## src/rtl/uart_tx_fifo.sv

```systemverilog
// UART transmitter with an internal word FIFO.
// Data width, parity mode and stop-bit count are fixed at elaboration. Queued words are sent
// back-to-back, with no idle gap between frames.
//
// Ports:
//   i_Clk         system clock, rising edge
//   i_reset       asynchronous active-high reset
//   i_data        word to queue
//   i_valid       i_data valid; accepted when o_ready is high at the clock edge
//   o_ready       FIFO not full
//   o_tx_serial   serial line, idles high
//   o_tx_done     one-cycle pulse during the last cycle of each frame's final stop bit
//   o_busy        a frame is on the line
//   o_fifo_count  number of queued words
module uart_tx_fifo #(
  parameter int unsigned CLK_HZ     = 25000000,
  parameter int unsigned BAUD_RATE  = 115200,
  parameter int unsigned DATA_BITS  = 8,
  parameter int unsigned PARITY     = 0,
  parameter int unsigned STOP_BITS  = 1,
  parameter int unsigned FIFO_DEPTH = 4
) (
  input  logic                          i_Clk,
  input  logic                          i_reset,
  input  logic [DATA_BITS-1:0]          i_data,
  input  logic                          i_valid,
  output logic                          o_ready,
  output logic                          o_tx_serial,
  output logic                          o_tx_done,
  output logic                          o_busy,
  output logic [$clog2(FIFO_DEPTH):0]   o_fifo_count
);

  localparam int unsigned ClksPerBit = CLK_HZ / BAUD_RATE;
  localparam int unsigned BaudW      = (ClksPerBit > 1) ? $clog2(ClksPerBit) : 1;
  localparam int unsigned PtrW       = $clog2(FIFO_DEPTH);

  localparam logic [BaudW-1:0] BaudLast = BaudW'(ClksPerBit - 1);
  localparam logic [3:0]       DataLast = 4'(DATA_BITS - 1);
  localparam logic [3:0]       StopLast = 4'(STOP_BITS - 1);
  localparam logic [PtrW:0]    CountFull = (PtrW + 1)'(FIFO_DEPTH);

  // ---------------------------------------------------------------------------------------------
  // FIFO
  // ---------------------------------------------------------------------------------------------
  logic [DATA_BITS-1:0] mem_q [FIFO_DEPTH];
  logic [PtrW-1:0]      wr_ptr_q, rd_ptr_q;
  logic [PtrW:0]        count_q;
  logic                 full, push, pop;
  logic [DATA_BITS-1:0] head;

  assign full         = (count_q == CountFull);
  assign o_ready      = ~full;
  assign push         = i_valid & ~full;
  assign head         = mem_q[rd_ptr_q];
  assign o_fifo_count = count_q;

  // Storage needs no reset; occupancy is tracked by the pointers and count alone.
  always_ff @(posedge i_Clk) begin
    if (push) begin
      mem_q[wr_ptr_q] <= i_data;
    end
  end

  always_ff @(posedge i_Clk or posedge i_reset) begin
    if (i_reset) begin
      wr_ptr_q <= '0;
      rd_ptr_q <= '0;
      count_q  <= '0;
    end else begin
      if (push) wr_ptr_q <= wr_ptr_q + PtrW'(1);
      if (pop)  rd_ptr_q <= rd_ptr_q + PtrW'(1);
      case ({push, pop})
        2'b10:   count_q <= count_q + (PtrW + 1)'(1);
        2'b01:   count_q <= count_q - (PtrW + 1)'(1);
        default: count_q <= count_q;
      endcase
    end
  end

  // ---------------------------------------------------------------------------------------------
  // Transmit FSM
  // ---------------------------------------------------------------------------------------------
  typedef enum logic [2:0] {StIdle, StStart, StData, StParity, StStop} state_e;

  state_e               state_q, state_d;
  logic [BaudW-1:0]     baud_q, baud_d;
  logic [3:0]           idx_q, idx_d;     // data-bit index in StData, stop-bit index in StStop
  logic [DATA_BITS-1:0] shift_q, shift_d;
  logic                 par_q, par_d;
  logic                 tx_q, tx_d;
  logic                 busy_q, busy_d;
  logic                 done_q, done_d;
  logic                 bit_end;
  logic                 load;
  logic                 head_par;

  // Even mode: parity = XOR of data, so the total count of ones is even; odd mode inverts it.
  assign head_par = (PARITY == 1) ? ~^head : ^head;

  always_comb begin
    state_d = state_q;
    baud_d  = baud_q;
    idx_d   = idx_q;
    shift_d = shift_q;
    par_d   = par_q;
    tx_d    = tx_q;
    pop     = 1'b0;
    load    = 1'b0;
    bit_end = (baud_q == BaudLast);

    if (state_q != StIdle) begin
      baud_d = bit_end ? '0 : baud_q + BaudW'(1);
    end

    unique case (state_q)
      StIdle: begin
        baud_d = '0;
        tx_d   = 1'b1;
        if (count_q != '0) load = 1'b1;
      end
      StStart: begin
        if (bit_end) begin
          state_d = StData;
          tx_d    = shift_q[0];
          idx_d   = '0;
        end
      end
      StData: begin
        if (bit_end) begin
          if (idx_q == DataLast) begin
            idx_d = '0;
            if (PARITY != 0) begin
              state_d = StParity;
              tx_d    = par_q;
            end else begin
              state_d = StStop;
              tx_d    = 1'b1;
            end
          end else begin
            idx_d   = idx_q + 4'd1;
            shift_d = shift_q >> 1;
            tx_d    = shift_q[1];
          end
        end
      end
      StParity: begin
        if (bit_end) begin
          state_d = StStop;
          tx_d    = 1'b1;
          idx_d   = '0;
        end
      end
      StStop: begin
        if (bit_end) begin
          if (idx_q == StopLast) begin
            // Chain straight into the next start bit when more words are queued.
            if (count_q != '0) begin
              load = 1'b1;
            end else begin
              state_d = StIdle;
              tx_d    = 1'b1;
            end
          end else begin
            idx_d = idx_q + 4'd1;
          end
        end
      end
      default: begin
        state_d = StIdle;
        tx_d    = 1'b1;
      end
    endcase

    if (load) begin
      pop     = 1'b1;
      shift_d = head;
      par_d   = head_par;
      state_d = StStart;
      tx_d    = 1'b0;
      baud_d  = '0;
      idx_d   = '0;
    end

    busy_d = (state_d != StIdle);
    // Registered pulse: assert when the next cycle is the final cycle of the final stop bit.
    done_d = (state_d == StStop) && (baud_d == BaudLast) && (idx_d == StopLast);
  end

  always_ff @(posedge i_Clk or posedge i_reset) begin
    if (i_reset) begin
      state_q <= StIdle;
      baud_q  <= '0;
      idx_q   <= '0;
      shift_q <= '0;
      par_q   <= 1'b0;
      tx_q    <= 1'b1;
      busy_q  <= 1'b0;
      done_q  <= 1'b0;
    end else begin
      state_q <= state_d;
      baud_q  <= baud_d;
      idx_q   <= idx_d;
      shift_q <= shift_d;
      par_q   <= par_d;
      tx_q    <= tx_d;
      busy_q  <= busy_d;
      done_q  <= done_d;
    end
  end

  assign o_tx_serial = tx_q;
  assign o_busy      = busy_q;
  assign o_tx_done   = done_q;

endmodule
```

## config.mk

```make
export PLATFORM = asap7
export DESIGN_NAME = uart_tx_fifo
export DESIGN_NICKNAME = d
export VERILOG_FILES = /design/src/rtl/uart_tx_fifo.sv
export SDC_FILE = /design/constraint.sdc
export NUM_CORES = 1
export LEC_CHECK = 0
export BUFFER_PORTS_ARGS = -buffer_cell BUFx2_ASAP7_75t_R
export CELL_PAD_IN_SITES_DETAIL_PLACEMENT = 1
export CELL_PAD_IN_SITES_GLOBAL_PLACEMENT = 1
export CORE_UTILIZATION = 53
export CORNER = BC
export DETAILED_ROUTE_END_ITERATION = 7
export GPL_TIMING_DRIVEN = 0
export PLACE_DENSITY_LB_ADDON = 0.1
export SETUP_SLACK_MARGIN = 15.0
export SYNTH_ARGS = -nofsm -noshare
export SYNTH_HDL_FRONTEND = slang
export SYNTH_SLANG_ARGS = --single-unit
```

## constraint.sdc

```tcl
# times in ps, capacitances in fF
create_clock -name i_Clk -period 325 [get_ports i_Clk]
set_input_delay 32.5 -clock i_Clk [delete_from_list [all_inputs] [get_ports i_Clk]]
set_output_delay 32.5 -clock i_Clk [all_outputs]
set_load 1 [all_outputs]
```

==> results by group, run 1 <==
Run
  – Max-Cap Viols: 0

Routing
  – 1st-iter DRT viols: 58
  – DR DRC count: 0
  – Post-DR wirelength/cell: 1.86 um
  – Detailed Route WL: between 900 and 1000 um
  – Final antenna-violating net count: 0
  – Vias/cell: around 6.6
  – TritonRoute pass-1 iters: 2
  – DR vias: 3391

Critical path
  – Crit path max-delay family: simple AND/OR/NAND/NOR gates
  – Crit path max fanout: 9
  – CP cell instances: NOR2x1, AND3x1, BUFx3, NAND2x1, AND5x1, AND4x1, AND5x2
  – Setup CP Type: reg -> reg
  – Slowest Stage Delay on Critical Path: slightly below 60 ps
  – Crit end category: register
  – Crit path DAT: 274 ps
  – CP Data Required Time: 358 ps
  – Crit path launch type: register
  – CP bufs+invs: 1
  – Critical path's slowest cell: DFFASRHQNx1

Floorplan
  – Die Height: 11.7 um
  – Die W: 11.7 um
  – Core area: between 90 and 100 um^2
  – Initial Util: a little over half
  – Placement row count: 35
  – Io pins: 18
  – Die area: 137 um^2

Clock tree
  – Clock root cell: BUFx2
  – CTS max path bufs: 2
  – Worst skew pair latency: 48 ps
  – CTS clk-pin slew, worst paths: 27 ps
  – TritonCTS sink count: 65
  – # resized after CTS: 0
  – Num CTS Buffers: 9
  – CTS tree: built
  – H-tree levels: 3

Power and ir drop
  – Leak: 33.0 nW
  – Tot Pwr: between 1 and 1.5 mW
  – Power Dens Cells: 19200 nW/um^2
  – VDD IR max: 0.00400 V

STA
  – Max transition margin: between 30% and 40%
  – Clock skew: 4.88 ps
  – Final Hold Vio Count: 0
  – WHS: 2.25 ps
  – RSZ-0062 raised after global routing: false
  – Fmax: 4150 MHz
  – Final setup TNS: 0 ps
  – Fin. max-slew vios: 0
  – Final min period: 241 ps
  – Final Setup Violations: 0
  – Slew @ Worst Pin: ~210 ps
  – Setup WS post-layout: 84.2 ps
  – Tcrit/Tclk final: between 70% and 80%

Finish
  – Area delta synth->final: 14.4%
  – Antenna Cells: 0
  – Share of layout cells above drive strength 1: about 30%
  – Design Area, Final: approximately 57 um^2
  – Layout Nets: 446

Run status
  – Run status: finished clean

Placed design
  – Detailed-placement wirelength estimate: 700 um
  – Area after DPL: about 54 um^2
  – Buffers on Ports: 17
  – GPL Wtd Cong: 0.553
  – Pre-CTS setup slack: 92.9 ps

Synthesis
  – Post-synth ARST share: 50.8%
  – Mapped Area: a little under 50 um^2
  – Most frequent cell after synthesis: AO21x1
  – Synth top area share: 25.2%
  – Yosys warnings: 1
  – Sequential area share after synthesis: 43.9%
  – Ys flop type: DFFASRHQNx1
  – Syn Area/Cell: 0.135 um^2
  – Count of different cell masters after synthesis: 36
  – Largest cells by area after synthesis: DFFASRHQNx1 25%, DFFHQNx1 19%, AO21x1 9.5%
  – Most frequent cells after synthesis: 54 x AO21x1, 42 x NOR2x1, 39 x INVx1
  – Number of synthesized register bits: 65
  – Post-synth top area cell: DFFASRHQNx1
  – Post-Synthesis Cells: 368

Global routing
  – Largest net degree at the start of global routing: 34
  – Number of global-route vias before repair: 3456
  – GR Overflow Total: 0
  – Total track usage: 9.10%
  – Global-route wire length before repair: roughly 1600 um

Worst hold path
  – Worst Hold Class: in -> reg
==> final cells by class <==
cell class | instances | area [um^2]
buffer | 21 | 1.68
clock buffer | 12 | 1.60
clock inverter | 4 | 0.365
fill | 702 | 34.0
inverter | 39 | 1.71
multi-input combinational | 242 | 24.5
sequential | 65 | 21.8
tap | 70 | 2.04
tie | 33 | 1.44
timing repair buffer | 24 | 1.75
==> placed cells by master, fill, tap and decap left out, drive strengths merged, types with 2 or more instances in the layout <==
master     count
OR5            3
DFFASRHQN     33
OR4            4
AND4          10
OAI21         11
AND5           3
AO32           2
INV           43
XNOR2         11
AO21          54
XOR2           3
OA21           4
DFFHQN        32
TIEHI         33
AND3          16
OA211         19
BUF           57
AND2          15
NOR2          42
OR3            4
OR2           10
NAND2         24
==> worst register-to-register path, stage by stage (launching register included) <==
cell	delay [ps]
DFFASRHQNx1	59
NOR2x1	16
AND3x1	15
BUFx3	19
NAND2x1	29
AND5x1	36
AND4x1	25
AND5x2	28
==> power breakdown <==
part | leakage, nW | total, mW | switching (mW) | internal [mW]
Sequential | 8.76 | 0.500 | 0.0778 | 0.422
Combinational | 22.6 | 0.338 | 0.150 | 0.187
Clock | 1.63 | 0.255 | 0.124 | 0.131
==> metal layers <==
metal | track usage, % | vias to the layer above | routed length (um)
M4 | 1.68 | 21 | 49
M1 | - | 1339 | -
M6 | 0 | 0 | 0
M3 | 21.0 | 121 | 530
M7 | 0 | - | 0
M2 | 18.5 | 1910 | 348
M5 | 2.60 | 0 | 22
==> what timing repair did <==
action,4_1_cts,5_1_grt
hold buffers,6,1
hold endpoints to repair,16,3
setup buffers,0,0
==> kinds of logic after synthesis <==
logic type | after synthesis | synth area share [%]
AOI/OAI and AO/OA | 95 | 19.5
DFF | 65 | 43.9
buffers and inverters | 60 | 6.80
and+or+nand+nor | 133 | 25.2
xor gates and xnor gates | 14 | 4.52
other | 1 | 0.0880
==> state kept, by name (all words and copies together) (netlist names) <==
name          flops
mem_q            32
baud_q            8
shift_q           8
idx_q             4
o_fifo_count      3
state_q           3
rd_ptr_q          2
wr_ptr_q          2
o_busy            1
o_tx_done         1
o_tx_serial       1
==> path summary, 6_finish.rpt <==
check                           slack (ps)  cells after the start         from          end
worst max-delay path                    84                      7    baud_q[3]    o_tx_done
worst min-delay path                     2                      2    i_data[0]  mem_q[3][0]
worst max register to register          84                      7    baud_q[3]    o_tx_done
worst min register to register          44                      1  o_tx_serial  o_tx_serial
max in group asynchronous              217                      2      i_reset  o_tx_serial
min in group asynchronous               37                      2      i_reset    baud_q[3]
==> per-stage QoR <==
| stage | instances | utilization (%) |
|---|---|---|
| 3_5_place_dp | 487 | 59.9 |
| 4_1_cts | 509 | 62.5 |
| 2_1_floorplan | 400 | - |
| 5_1_grt | 510 | 62.6 |
| 6_report | 510 | 62.6 |
| 3_3_place_gp | 487 | 59.9 |
No activity file was read; power rests on OpenSTA's default activity.
==> inputs of run 2 (changes only) <==
--- a/config.mk
+++ b/config.mk
@@ -5,10 +5,11 @@
 export SDC_FILE = /design/constraint.sdc
 export NUM_CORES = 1
 export LEC_CHECK = 0
+export ABC_AREA = 1
 export BUFFER_PORTS_ARGS = -buffer_cell BUFx2_ASAP7_75t_R
 export CELL_PAD_IN_SITES_DETAIL_PLACEMENT = 1
 export CELL_PAD_IN_SITES_GLOBAL_PLACEMENT = 1
-export CORE_UTILIZATION = 53
+export CORE_UTILIZATION = 50
 export CORNER = BC
 export DETAILED_ROUTE_END_ITERATION = 7
 export GPL_TIMING_DRIVEN = 0
==> constraint.sdc (replaced) <==
# times in ps, capacitances in fF
create_clock -name i_Clk -period 250 [get_ports i_Clk]
set_input_delay 25 -clock i_Clk [delete_from_list [all_inputs] [get_ports i_Clk]]
set_output_delay 25 -clock i_Clk [all_outputs]
set_load 1 [all_outputs]
==> run 2 against run 1 <==
Effect of this change:
- utilization is 3.9 points lower
- clock power is 16% higher
- worst hold slack better by 3.2 ps
- clock skew is 0.31 ps lower
- critical path type unchanged
- register-to-register slack worse by 60 ps
- largest power group unchanged
==> results by group, run 2 <==
Routing
  – Detailed Route WL: roughly 950 um
  – Vias/cell: 6.23
  – Final antenna-violating net count: 0
  – 1st-iter DRT viols: 63
  – Post-DR wirelength/cell: approximately 1.8 um
  – TritonRoute pass-1 iters: 5
  – DR DRC count: 0
  – DR vias: 3344

STA
  – Final min period: ~230 ps
  – RSZ-0062 raised after global routing: false
  – Fin. max-slew vios: 0
  – Setup WS post-layout: 23.9 ps
  – Tcrit/Tclk final: 90.5%
  – Clock skew: 4.57 ps
  – Final Hold Vio Count: 0
  – Final setup TNS: 0 ps
  – Final Setup Violations: 0
  – Max transition margin: 33.4%
  – Fmax: 4420 MHz
  – Slew @ Worst Pin: 213 ps

Synthesis
  – Largest cells by area after synthesis: DFFASRHQNx1 24%, DFFHQNx1 18%, NAND2x1 11%
  – Synth top area share: 24.2%
  – Ys flop type: DFFASRHQNx1
  – Syn Area/Cell: ~0.13 um^2
  – Count of different cell masters after synthesis: 30
  – Largest family of logic cells by synthesized area: simple AND/OR/NAND/NOR gates
  – Sequential area share after synthesis: a little over two fifths
  – Post-synth ARST share: between 50% and 60%
  – Compound-Gate Fraction of Synth Area: 19.3%
  – Number of synthesized register bits: 65
  – Post-Synthesis Cells: 386
  – Adder-Cell Fraction of Synth Area: 0%
  – Simple-gate share of the synthesized area: 28.6%
  – Most frequent cell after synthesis: NAND2x1
  – Mapped Area: between 50 and 60 um^2
  – Post-synthesis xor/xnor area fraction: 3.10%
  – Yosys warnings: 1
  – Most frequent cells after synthesis: 66 x NAND2x1, 45 x INVx1, 45 x NOR2x1
  – Post-synth top area cell: DFFASRHQNx1

Finish
  – Fin util: 58.7%
  – Area delta synth->final: 14.6%
  – Flip-flop count of the largest register after layout: 32
  – Largest Register: mem_q
  – Commonest non-fill, non-tap cell in the layout: NAND2x1
  – Top flop regs: mem_q x32, baud_q x8, shift_q x8
  – Layout Nets: around 470
  – Most frequent cells in the layout: 65 x NAND2x1, 45 x INVx1, 45 x NOR2x1
  – Antenna Cells: 0
  – Share of layout cells above drive strength 1: approximately 27%

Power and ir drop
  – Clock share of power: 21.7%
  – Leak: 34.5 nW
  – VDD IR max: 0.00517 V
  – NetSw: 0.433 mW
  – Int Pwr: 0.923 mW
  – Combinational share of power: 33.1%
  – Tot Pwr: 1.36 mW
  – Sw Share: roughly a third
  – Register share of total power: 45.2%
  – Power Dens Cells: ~23000 nW/um^2

Critical path
  – Setup CP Type: reg -> reg
  – Worst reg2reg setup slack: around 24 ps
  – Crit path max fanout: 10
  – CP Data Required Time: 290 ps
  – Crit end category: register
  – Crit path launch type: register
  – Crit path DAT: ~270 ps

Clock tree
  – CTS tree: built
  – TritonCTS sink count: 65
  – CTS clk-pin slew, worst paths: 27 ps
  – CTS max path bufs: 2
  – Worst skew pair latency: 47 ps
  – H-tree levels: 3
  – Clock root cell: BUFx2
  – Num CTS Buffers: 9

Floorplan
  – Initial Util: 51.3%
  – Die Height: 12.2 um
  – Io pins: 18
  – Placement row count: 37
  – Die area: 148 um^2
  – Core area: roughly 100 um^2
  – Die W: around 12 um

Global routing
  – GR Overflow Total: 0
  – Global-route wire length before repair: 1580 um
  – Largest net degree at the start of global routing: 34
  – Total track usage: 8.39%
  – Number of global-route vias before repair: 3349

Worst hold path
  – Worst Hold Class: in -> reg

Placed design
  – Pre-CTS setup slack: around 6.6 ps
  – Buffers on Ports: 17
  – Detailed-placement wirelength estimate: around 700 um
  – GPL Wtd Cong: 0.529

Run
  – Max-Cap Viols: 0

Run status
  – Run status: finished clean
run 2: changes by cell type after synthesis, sizes merged, moves of 9 or more:
cell / delta
AO21: -19
INV: +10
OA21: +26
OA211: -18
AND4: -10
BUF: -9
NAND2: +47
XNOR2: -10
OR2: -10
run 2: routing by layer:
layer,up-vias,GRT usage [%],wire length [um]
M1,1348,-,-
M2,1859,19.2,400
M3,117,17.1,469
M4,20,2.27,63
M5,0,2.40,21
M6,0,0,0
M7,-,0,0
run 2: final cells by class:
class | instances | area [um^2]
tap | 74 | 2.16
buffer | 12 | 1.21
inverter | 49 | 2.23
sequential | 65 | 21.8
timing repair buffer | 29 | 2.19
multi-input combinational | 259 | 26.4
clock inverter | 3 | 0.248
tie | 33 | 1.44
fill | 756 | 41.7
clock buffer | 13 | 1.47
run 2: kinds of logic (layout without fill, tap and decap cells):
group	after synthesis	after routing
and+or+nand+nor	154	154
DFF	65	65
AOI/OAI and AO/OA	95	95
buffers and inverters	61	106
xor gates and xnor gates	10	10
other	1	33
run 2: repair_timing:
item,CTS,global route
endpoints found under the setup margin,12,3
hold endpoints to repair,27,0
hold buffers,7,0
resized for setup,0,1
pin swaps,1,0
setup buffers,2,3
run 2: power by group through the flow:
stage	clock network, mW	logic [mW]	registers [mW]
6_report	0.295	0.449	0.613
2_1_floorplan	0	0.395	0.618
5_1_grt	0.310	0.471	0.621
3_5_place_dp	0	0.447	0.627
4_1_cts	0.298	0.452	0.614
3_3_place_gp	0	0.442	0.626
run 2: through the flow:
step,hold slack (ps),area [um^2],instances
finish,5.47,59.2,537
global route,1.85,59.2,537
CTS,3.90,58.9,534
detailed placement,44.2,56.5,509
global placement,44.2,56.5,509
floorplan,30.6,53.1,418
run 2: final timing paths:
| kind | start | endpoint | cells after the start |
|---|---|---|---|
| max in group asynchronous | i_reset | o_tx_serial | 2 |
| worst max register to register | o_fifo_count[1] | mem_q[2][5] | 7 |
| min in group asynchronous | i_reset | o_fifo_count[1] | 2 |
| worst min register to register | mem_q[3][0] | mem_q[3][0] | 2 |
| worst min-delay path | i_data[1] | mem_q[0][1] | 3 |
| worst max-delay path | o_fifo_count[1] | mem_q[2][5] | 7 |
run 2: critical path, stage by stage (launching register included):
cell         delay, ps
DFFASRHQNx1         58
AND2x2              28
NAND2x2             13
AND3x1              27
NAND2x1             28
BUFx3               30
NAND2x1             11
OA21x2              16
==> inputs of run 3 (changes only) <==
--- a/config.mk
+++ b/config.mk
@@ -9,9 +9,11 @@
 export BUFFER_PORTS_ARGS = -buffer_cell BUFx2_ASAP7_75t_R
 export CELL_PAD_IN_SITES_DETAIL_PLACEMENT = 1
 export CELL_PAD_IN_SITES_GLOBAL_PLACEMENT = 1
+export CORE_ASPECT_RATIO = 2
 export CORE_UTILIZATION = 50
 export CORNER = BC
 export DETAILED_ROUTE_END_ITERATION = 7
+export GPL_ROUTABILITY_DRIVEN = 0
 export GPL_TIMING_DRIVEN = 0
 export PLACE_DENSITY_LB_ADDON = 0.1
 export SETUP_SLACK_MARGIN = 15.0
==> run 3 against run 2 <==
Effect of this change:
- final area is 1.7% higher
- clock skew is 1.6 ps lower
- routed wire length is 8.9% higher
- global-route usage is 0.42 points higher
- non-clock buffer count is 1 lower
- sequential cell count stayed put
- combinational power hardly changed
- sequential power hardly changed
- critical path depth stayed put
- utilization is 1.5 points higher
- cell count is 5.4% higher
- fmax is 0.12% higher
- largest power group unchanged
==> results by group, run 3 (same netlist as run 2, synthesis figures left out) <==
Floorplan
  – Core area: approximately 100 um^2
  – Die area: 151 um^2
  – Initial Util: 51.7%
  – Io pins: 18
  – Die W: 9.19 um
  – Die Height: 16.4 um
  – Placement row count: 52

Clock tree
  – CTS tree: built
  – Num CTS Buffers: 9
  – Worst skew pair latency: 46 ps
  – CTS clk-pin slew, worst paths: 16 ps
  – CTS max path bufs: 2
  – TritonCTS sink count: 65
  – H-tree levels: 3
  – Clock root cell: BUFx4

Global routing
  – M4 global-route usage: 1.58%
  – GR peak layer: M3
  – M3 usage: 24.4%
  – M2 Use GR: roughly 13%
  – Number of global-route vias before repair: between 3000 and 4000
  – Largest net degree at the start of global routing: 34
  – Global-route wire length before repair: 1630 um
  – Total track usage: 8.80%
  – GR Overflow Total: 0

Critical path
  – Crit Reg-Reg Endpoint: mem_q[0][5]
  – Worst r2r src: o_fifo_count[1]
  – Worst reg2reg setup slack: 24 ps
  – Crit path DAT: 265 ps
  – Crit path max-delay family: simple AND/OR/NAND/NOR gates
  – Crit path launch type: register
  – CP Data Required Time: around 290 ps
  – Crit path max fanout: 10
  – CP cell instances: AND2x2, NAND2x2, AND3x1, NAND2x1, BUFx2, NAND2x1, OA21x2
  – R2R cell count: 7
  – Setup CP Type: reg -> reg
  – Most frequent CP cell: NAND2x1
  – Crit end category: register
  – Critical path's slowest cell: DFFASRHQNx1
  – Slowest Stage Delay on Critical Path: 56 ps
  – CP bufs+invs: 1

Routing
  – DR vias: 3369
  – DR DRC count: 0
  – Post-DR wirelength/cell: around 1.8 um
  – TritonRoute pass-1 iters: 3
  – Vias/cell: about 6.0
  – Final antenna-violating net count: 0
  – Detailed Route WL: 1040 um
  – 1st-iter DRT viols: 18

Power and ir drop
  – Power Dens Cells: around 23000 nW/um^2
  – Tot Pwr: 1.39 mW
  – VDD IR max: 0.00445 V
  – Leak: 34.6 nW

STA
  – Slew @ Worst Pin: 211 ps
  – Final setup TNS: 0 ps
  – Fmax: 4430 MHz
  – Final min period: 226 ps
  – Final Hold Vio Count: 0
  – Fin. max-slew vios: 0
  – Max transition margin: 34.0%
  – RSZ-0062 raised after global routing: false
  – Tcrit/Tclk final: between 90% and 100%
  – Clock skew: 2.96 ps
  – Setup WS post-layout: approximately 24 ps
  – WHS: between 8 and 9 ps
  – Final Setup Violations: 0

Finish
  – Reg area: 21.8 um^2
  – Design Area, Final: approximately 60 um^2
  – Multi-input gate area: 26.4 um^2
  – Commonest non-fill, non-tap cell in the layout: NAND2x1
  – Top flop regs: mem_q x32, baud_q x8, shift_q x8
  – Layout Nets: between 400 and 500
  – Layout fillers: ~760
  – Most frequent cells in the layout: 65 x NAND2x1, 45 x INVx1, 45 x NOR2x1
  – Area delta synth->final: 16.5%
  – Share of layout cells above drive strength 1: 27.1%
  – Largest Register: mem_q
  – Flip-flop count of the largest register after layout: 32
  – Antenna Cells: 0

Run
  – Max-Cap Viols: 0

Placed design
  – Buffers on Ports: 17
  – Pre-CTS setup slack: 8.34 ps
  – Detailed-placement wirelength estimate: just over 800 um
  – Area after DPL: around 57 um^2

Run status
  – Run status: finished clean

Worst hold path
  – Worst hold stages: 3
  – Worst Hold Class: in -> reg
  – WHS Endpoint: mem_q[0][4]
  – Hold Startpoint: i_data[4]
run 3: changes by cell type in the layout (fill, tap and decap cells not counted), sizes merged:
cell | before | now
BUF | 54 | 55
INV | 52 | 50
run 3: tightest hold or removal path, cell delays in order:
cell and delay [ps]:
BUFx2 10, BUFx2 15, OA21x2 17
run 3: final cells by class:
class	count	area share (%)
Tap cell	104	5.04
Tie cell	33	2.40
Multi-Input combinational cell	259	43.9
Clock buffer	15	3.10
Inverter	49	3.70
Timing Repair Buffer	28	3.49
Sequential cell	65	36.3
Buffer	12	2.01
Clock inverter	1	0.121
run 3: worst max path at each step:
stage          slack, ps               to  cells past startpoint            start
3_5_place_dp           8  o_fifo_count[0]                      8       state_q[2]
2_1_floorplan         29  o_fifo_count[0]                      8       state_q[2]
4_1_cts               21        o_tx_done                     10        baud_q[3]
5_1_grt               16      mem_q[0][5]                      7  o_fifo_count[0]
6_report              24      mem_q[0][5]                      7  o_fifo_count[1]
3_3_place_gp          10  o_fifo_count[0]                      8       state_q[2]
run 3: report_power, final:
| group | switching (mW) | leakage (nW) | internal, mW | total [mW] |
|---|---|---|---|---|
| clock network | 0.143 | 1.56 | 0.182 | 0.325 |
| logic | 0.204 | 24.7 | 0.246 | 0.451 |
| registers | 0.0828 | 8.35 | 0.533 | 0.616 |
run 3: metrics by stage:
| stage | cells | util (%) |
|---|---|---|
| 5_1_grt | 566 | 60.2 |
| 3_5_place_dp | 539 | 57.3 |
| 3_3_place_gp | 539 | 57.3 |
| 4_1_cts | 564 | 60.0 |
| 6_report | 566 | 60.2 |
| 2_1_floorplan | 418 | - |
run 3: routing by layer:
| layer | share of wire [%] | wire (um) |
|---|---|---|
| M5 | 2.4 | 25 |
| M3 | 66 | 683 |
| M4 | 3.2 | 33 |
| M7 | 0 | 0 |
| M2 | 29 | 297 |
| M6 | 0 | 0 |
run 3: timing repair:
item | CTS | global route
resized for setup | 0 | 1
hold endpoints to repair | 27 | 0
setup buffers | 2 | 2
pin swaps | 1 | 0
hold buffers | 7 | 0
endpoints found under the setup margin | 11 | 2
